## src/rtl/clk_div_pkg.sv

```systemverilog
// Shared constants and the ratio clamp used by the programmable clock dividers.
package clk_div_pkg;

  localparam int unsigned RatioMin = 2;
  localparam int unsigned DefDivW  = 4;
  localparam int unsigned DefRatio = 4;

  function automatic int unsigned ratio_clamp(input int unsigned ratio);
    return (ratio < RatioMin) ? RatioMin : ratio;
  endfunction

endpackage

```

## src/rtl/clk_div_n_if.sv

```systemverilog
// Control and status bundle of clk_div_n; the divider itself sits on the slave side.
interface clk_div_n_if
  import clk_div_pkg::*;
#(
  parameter int unsigned DIV_W = DefDivW,
  parameter int unsigned CNT_W = 2
);

  logic             en;
  logic [DIV_W-1:0] div_ratio;
  logic             load;
  logic             clk_div;
  logic             rise_tick;
  logic [CNT_W-1:0] po_cnt;
  logic             pend;

  modport master (
    output en, div_ratio, load,
    input  clk_div, rise_tick, po_cnt, pend
  );

  modport slave (
    input  en, div_ratio, load,
    output clk_div, rise_tick, po_cnt, pend
  );

endinterface

```

## src/rtl/wrap_cnt.sv

```systemverilog
// Enable-driven counter that runs 0..CNT_MAX and wraps back to 0.
module wrap_cnt #(
  parameter int unsigned CNT_W   = 2,
  parameter int unsigned CNT_MAX = 3
) (
  input  logic             clk,
  input  logic             rst_n,
  input  logic             inc,
  output logic [CNT_W-1:0] cnt
);

  logic [CNT_W-1:0] cnt_q, cnt_d;

  always_comb begin
    cnt_d = cnt_q;
    if (inc) begin
      cnt_d = (cnt_q == CNT_W'(CNT_MAX)) ? '0 : cnt_q + CNT_W'(1);
    end
  end

  always_ff @(posedge clk or negedge rst_n) begin
    if (!rst_n) begin
      cnt_q <= '0;
    end else begin
      cnt_q <= cnt_d;
    end
  end

  assign cnt = cnt_q;

endmodule

```

## src/rtl/clk_div_n.sv

```systemverilog
// Runtime-programmable integer divider: registered divided level, rise tick and period count.
// Ratio changes are shadowed and only take effect on a period boundary or while parked.
module clk_div_n
  import clk_div_pkg::*;
#(
  parameter int unsigned DIV_W     = DefDivW,
  parameter int unsigned DEF_RATIO = DefRatio,
  parameter int unsigned CNT_W     = 2,
  parameter int unsigned CNT_MAX   = 3
) (
  input logic        clk,
  input logic        rst_n,
  clk_div_n_if.slave bus
);

  logic [DIV_W-1:0] ph_cnt_q, ph_cnt_d;
  logic [DIV_W-1:0] n_q, n_d;
  logic [DIV_W-1:0] pend_ratio_q, pend_ratio_d;
  logic             pend_q, pend_d;
  logic             clk_div_q, clk_div_d;
  logic             rise_tick_q, rise_tick_d;
  logic [DIV_W-1:0] ph_nxt;
  logic             boundary;

  always_comb begin
    ph_cnt_d     = ph_cnt_q;
    n_d          = n_q;
    pend_d       = pend_q;
    pend_ratio_d = pend_ratio_q;
    clk_div_d    = 1'b0;
    rise_tick_d  = 1'b0;
    boundary     = (ph_cnt_q == n_q - DIV_W'(1));
    ph_nxt       = boundary ? '0 : ph_cnt_q + DIV_W'(1);

    if (bus.en) begin
      ph_cnt_d    = ph_nxt;
      clk_div_d   = (ph_nxt >= (n_q >> 1));
      rise_tick_d = clk_div_d & ~clk_div_q;
    end else begin
      ph_cnt_d = '0;
    end

    // A parked divider has no period to protect, so the shadow ratio applies at once.
    if (pend_q && (boundary || !bus.en)) begin
      n_d    = pend_ratio_q;
      pend_d = 1'b0;
    end

    // Load after the apply step: a load in the boundary cycle waits for the next boundary.
    if (bus.load) begin
      pend_ratio_d = DIV_W'(ratio_clamp(32'(bus.div_ratio)));
      pend_d       = 1'b1;
    end
  end

  always_ff @(posedge clk or negedge rst_n) begin
    if (!rst_n) begin
      ph_cnt_q     <= '0;
      n_q          <= DIV_W'(DEF_RATIO);
      pend_ratio_q <= DIV_W'(DEF_RATIO);
      pend_q       <= 1'b0;
      clk_div_q    <= 1'b0;
      rise_tick_q  <= 1'b0;
    end else begin
      ph_cnt_q     <= ph_cnt_d;
      n_q          <= n_d;
      pend_ratio_q <= pend_ratio_d;
      pend_q       <= pend_d;
      clk_div_q    <= clk_div_d;
      rise_tick_q  <= rise_tick_d;
    end
  end

  wrap_cnt #(
    .CNT_W  (CNT_W),
    .CNT_MAX(CNT_MAX)
  ) u_po_cnt (
    .clk  (clk),
    .rst_n(rst_n),
    .inc  (rise_tick_q),
    .cnt  (bus.po_cnt)
  );

  assign bus.clk_div   = clk_div_q;
  assign bus.rise_tick = rise_tick_q;
  assign bus.pend      = pend_q;

endmodule

```

## src/flat_wrapper.sv

```systemverilog
// flat-port wrapper written by rule: the top's interface ports become plain ports
module clk_div_n_flat import clk_div_pkg::*;
#(
  parameter int unsigned DIV_W     = DefDivW,
  parameter int unsigned DEF_RATIO = DefRatio,
  parameter int unsigned CNT_W     = 2,
  parameter int unsigned CNT_MAX   = 3
)
  (clk, rst_n, bus_en, bus_div_ratio, bus_load, bus_clk_div, bus_rise_tick, bus_po_cnt, bus_pend);
  clk_div_n_if #(.DIV_W(DIV_W), .CNT_W(CNT_W)) bus_i ();
  input logic clk;
  input logic rst_n;
  input wire logic [$bits(bus_i.en)-1:0] bus_en;
  input wire logic [$bits(bus_i.div_ratio)-1:0] bus_div_ratio;
  input wire logic [$bits(bus_i.load)-1:0] bus_load;
  output wire logic [$bits(bus_i.clk_div)-1:0] bus_clk_div;
  output wire logic [$bits(bus_i.rise_tick)-1:0] bus_rise_tick;
  output wire logic [$bits(bus_i.po_cnt)-1:0] bus_po_cnt;
  output wire logic [$bits(bus_i.pend)-1:0] bus_pend;
  assign bus_i.en = bus_en;
  assign bus_i.div_ratio = bus_div_ratio;
  assign bus_i.load = bus_load;
  assign bus_clk_div = bus_i.clk_div;
  assign bus_rise_tick = bus_i.rise_tick;
  assign bus_po_cnt = bus_i.po_cnt;
  assign bus_pend = bus_i.pend;
  clk_div_n #(.DIV_W(DIV_W), .DEF_RATIO(DEF_RATIO), .CNT_W(CNT_W), .CNT_MAX(CNT_MAX)) u_core (.clk(clk), .rst_n(rst_n), .bus(bus_i));
endmodule
```

## config.mk

```make
export PLATFORM = ihp-sg13g2
export DESIGN_NAME = clk_div_n_flat
export DESIGN_NICKNAME = d
export VERILOG_FILES = /design/src/rtl/clk_div_pkg.sv /design/src/rtl/clk_div_n_if.sv /design/src/rtl/wrap_cnt.sv /design/src/rtl/clk_div_n.sv /design/src/flat_wrapper.sv
export SDC_FILE = /design/constraint.sdc
export NUM_CORES = 1
export LEC_CHECK = 0
export BUFFER_PORTS_ARGS = -buffer_cell sg13g2_buf_2
export CAP_MARGIN = 20
export CORE_AREA = 17 17 83 86
export DETAILED_ROUTE_END_ITERATION = 7
export DIE_AREA = 0 0 100 103
export HOLD_SLACK_MARGIN = 0.12
export MAX_ROUTING_LAYER = Metal4
export SYNTH_ARGS = -nofsm -noshare
export SYNTH_HDL_FRONTEND = slang
export SYNTH_HIERARCHICAL = 1
export SYNTH_SLANG_ARGS = --single-unit
```

## constraint.sdc

```tcl
create_clock -name clk -period 3.7 [get_ports clk]
set_clock_uncertainty 0.2 [all_clocks]
set_input_delay 0.925 -clock clk [delete_from_list [all_inputs] [get_ports clk]]
set_output_delay 0.925 -clock clk [all_outputs]
set_load 0.005 [all_outputs]
```

==> metrics.log <==
INFO  metric outcome = finished clean
INFO  metric hold-worst-slack = 115 ps
INFO  metric initial_standard_cell_utilization_of_the_core = 39.9%
INFO  metric crit_path_frequent_cell = sg13g2_o21ai_1
INFO  metric synth_sequential_area_ratio = 49.7%
INFO  metric globalplace.congestion = 0.586
INFO  metric detail_route.wl_per_cell = 22.2 um
INFO  metric cells_along_the_critical_path = nor2_1 > xor2_1 > a221oi_1 > o21ai_1 > o21ai_1
INFO  metric cts_tree = built
INFO  metric ff2ff_path_depth = 5
INFO  metric final_min_period_over_clock_period = 46.9%
INFO  metric timing.final.max_slew_violations = 0
INFO  metric dp_worst_setup_slack = 1910 ps
INFO  metric critPathTopFamily = compound AO/OA/AOI/OAI gates
INFO  metric yosysWarningCount = 5
INFO  metric min_path_type = flip-flop to flip-flop
INFO  metric grt_start_max_net_pins = 9
INFO  metric syn-cell-area = 0.00167 sq mm
INFO  metric setup_repair_after_global_routing_missed_its_margin = no
INFO  metric cts-htree-levels = 2
INFO  metric setup.worst_path.class = flip-flop to flip-flop
INFO  metric sw_frac_of_total = 26.3%
INFO  metric design.die.area = 0.0103 sq mm
INFO  metric holdPathStages = 2
INFO  metric globalRouteOverflowTotal = 0
INFO  metric drv.max_cap_violation_count = 0
INFO  metric cts_repair_resize_count = 0
INFO  metric max_fanout_violation_count = 0
INFO  metric worstPathRequired = 3560 ps
INFO  metric reg2reg_to = u_core/bus.pend$_DFFE_PN0P_
INFO  metric setup_viol = 0
INFO  metric internal-power = 0.000475 W
INFO  metric avgSynthCellArea = 17.1 sq um
INFO  metric metal3RoutedLength = 1220 um
INFO  metric netlist-cell-type-count = 21
INFO  metric timing.critical_path.slowest_cell_delay = 480 ps
INFO  metric totalNegativeSetupSlack = 0 ps
INFO  metric critical_path.startpoint_type = flip-flop
INFO  metric path_buf_inv = 0
INFO  metric diodes = 0
INFO  metric worstPathArrival = 1590 ps
INFO  metric design.final.nets = 129
INFO  metric drt_iter0_markers = 53
INFO  metric fp-row-count = 17
INFO  metric viasPerCell = 6.18
INFO  metric p_clk_share = 10.9%
INFO  metric routed_wl = 2710 um
INFO  metric clock-sinks = 17
INFO  metric tapcell.inserted = 0
INFO  metric p_leak = 152 nW
INFO  metric max_slew.worst_pin.slew = 555 ps
INFO  metric via_count = 754
INFO  metric max_freq = 576 MHz
INFO  metric clkSlewWorstSetupHoldPaths = 60 ps
INFO  metric drc_errors_left = 0
INFO  metric cellPowerDensity = 342 mW/mm^2
INFO  metric p_comb_share = 32.7%
INFO  metric drive_above_1_share = 18.0%
INFO  metric worst-r2r-setup-slack = 1960 ps
INFO  metric flip_flop_and_latch_count_after_synthesis = 17
INFO  metric cts_root_buf = sg13g2_buf_2
INFO  metric number_of_buffers_created_by_cts = 5
INFO  metric worst_ir_drop_vdd = 1.34 mV
INFO  metric number_of_antenna_violations_at_the_first_check_in_global_routing = 0
INFO  metric worst_skew_pair.late_latency = 190 ps
INFO  metric timing.critical_path.slowest_stage_cell = sg13g2_a221oi_1
INFO  metric pwr-share-seq = 56.4%
INFO  metric die_height = 103 um
INFO  metric place_area = 0.00178 sq mm
INFO  metric relative_slew_margins = 77.9%
INFO  metric route.antenna.remaining_nets = 0
INFO  metric dr.pass1.iters = 4
INFO  metric first_global_vias = 802
INFO  metric synth_nets = 106
INFO  metric metal2Wirelength = 1450 um
INFO  metric mostFrequentLayoutCells = sg13g2_buf_2 (17), sg13g2_dfrbpq_1 (17), sg13g2_nor2_1 (11)
INFO  metric crit_path_end_kind = flip-flop
INFO  metric global_route_wire_length_before_repair = 4670 um
INFO  metric netSwitchingPower = 0.000170 W
INFO  metric grt.total_usage = 5.74%
INFO  metric worst_hold_path.endpoint = u_core/pend_ratio_q[0]$_DFFE_PN0P_
INFO  metric synthToLayoutAreaGrowth = 12.7%
INFO  metric finish.instance_area = 0.00189 sq mm
INFO  metric design_power_total = 0.000645 W
INFO  metric dp_hpwl = 2080 um
INFO  metric clk_path_buf_depth = 2
INFO  metric number_of_endpoints_with_negative_hold_slack_in_the_final_report = 0
INFO  metric timing.hold.worst.start = u_core/pend_ratio_q[0]$_DFFE_PN0P_
INFO  metric wl_metal4 = 41 um
INFO  metric core = 0.00419 sq mm
INFO  metric io_pins = 13
INFO  metric critical_path.max_fanout = 6
INFO  metric regToRegStartpoint = u_core/n_q[1]$_DFFE_PN0P_
INFO  metric postLayoutSetupSlackWorst = 1960 ps
INFO  metric portBuffers = 12
INFO  metric post-route-min-period = 1740 ps
INFO  metric die_w = 100 um
INFO  metric synth_cells = 98
-- per-layer routing --
layer | share of wire, % | GRT usage [%] | up-vias
Metal5 | 0 | - | -
Metal4 | 1.5 | 0 | 0
Metal2 | 53 | 10.2 | 343
Metal3 | 45 | 6.79 | 12
Metal1 | - | - | 399
-- worst min-delay path: cells and delay by family (launching register included) --
| family | cells | cell delay, ps |
|---|---|---|
| AOI/OAI and AO/OA | 1 | 50 |
| buffers and inverters | 1 | 40 |
| DFF | 1 | 190 |
-- worst max-delay path by stage --
stage                     cells after the start                      start                           end  slack [ps]
after CTS                                     5  u_core/n_q[1]$_DFFE_PN0P_   u_core/bus.pend$_DFFE_PN0P_        1980
final                                         5  u_core/n_q[1]$_DFFE_PN0P_   u_core/bus.pend$_DFFE_PN0P_        1960
after global routing                          5  u_core/n_q[1]$_DFFE_PN0P_  u_core/ph_cnt_q[2]$_DFF_PN0_        1890
after floorplan                               4                     bus_en     u_core/n_q[3]$_DFFE_PN0P_        2140
after detailed placement                      4                     bus_en   u_core/bus.pend$_DFFE_PN0P_        1910
after global placement                        5                     bus_en     u_core/n_q[1]$_DFFE_PN0P_        1970
-- cell families after synthesis --
kind of cell,count (synthesis),synth area share [%]
buffers and inverters,7,3.36
AOI/OAI and AO/OA,16,9.85
and+or+nand+nor,43,22.1
muxes,7,8.02
DFF,17,49.7
xor gates and xnor gates,8,6.93
-- flip-flops by register name, indices dropped and copies added (netlist names) --
signal                count
u_core/u_po_cnt/cnt       2
u_core/pend_ratio_q       4
u_core/bus.clk_div        1
u_core/ph_cnt_q           4
u_core/bus.rise_tick      1
u_core/bus.pend           1
u_core/n_q                4
-- through the flow --
stage	util, %	cells
2_1_floorplan	-	98
3_3_place_gp	42.3	111
3_5_place_dp	42.3	111
4_1_cts	45.0	122
5_1_grt	45.0	122
6_report	45.0	122
-- what timing repair did --
item                      in CTS  in global routing
hold endpoints to repair       2                  0
hold buffers                   3                  0
setup buffers                  0                  0
-- power by group through the flow --
stage | logic (W) | clock network (W) | registers, W
global route | 0.000234 | 0.0000825 | 0.000370
CTS | 0.000212 | 0.0000729 | 0.000364
global placement | 0.000182 | 0 | 0.000368
finish | 0.000211 | 0.0000701 | 0.000364
detailed placement | 0.000185 | 0 | 0.000370
floorplan | 0.000144 | 0 | 0.000358
-- final cells by class --
class / instances / area (sq um)
fillers: 259 / 2310
flip-flops and latches: 17 / 833
multi-input cells: 74 / 786
repair buffers: 18 / 180
clock buffers: 5 / 45.4
inverters: 5 / 27.2
clock inverters: 3 / 16.3
-- cells in the mapped netlist, drive strengths merged --
cell / count / share of area, %
or2: 4 / 2.2
nor2b: 3 / 1.6
nor4: 1 / 0.65
nor2: 11 / 4.8
buf: 2 / 1.7
nand2b: 2 / 1.1
a22oi: 5 / 3.2
dfrbpq: 17 / 50
a21oi: 1 / 0.54
xor2: 6 / 5.2
inv: 5 / 1.6
nand3: 10 / 5.4
o21ai: 8 / 4.3
a221oi: 2 / 1.7
nand3b: 2 / 1.5
nand2: 9 / 4.1
mux2: 7 / 8.0
xnor2: 2 / 1.7
and3: 1 / 0.76
(Power assumes the default switching activity.)
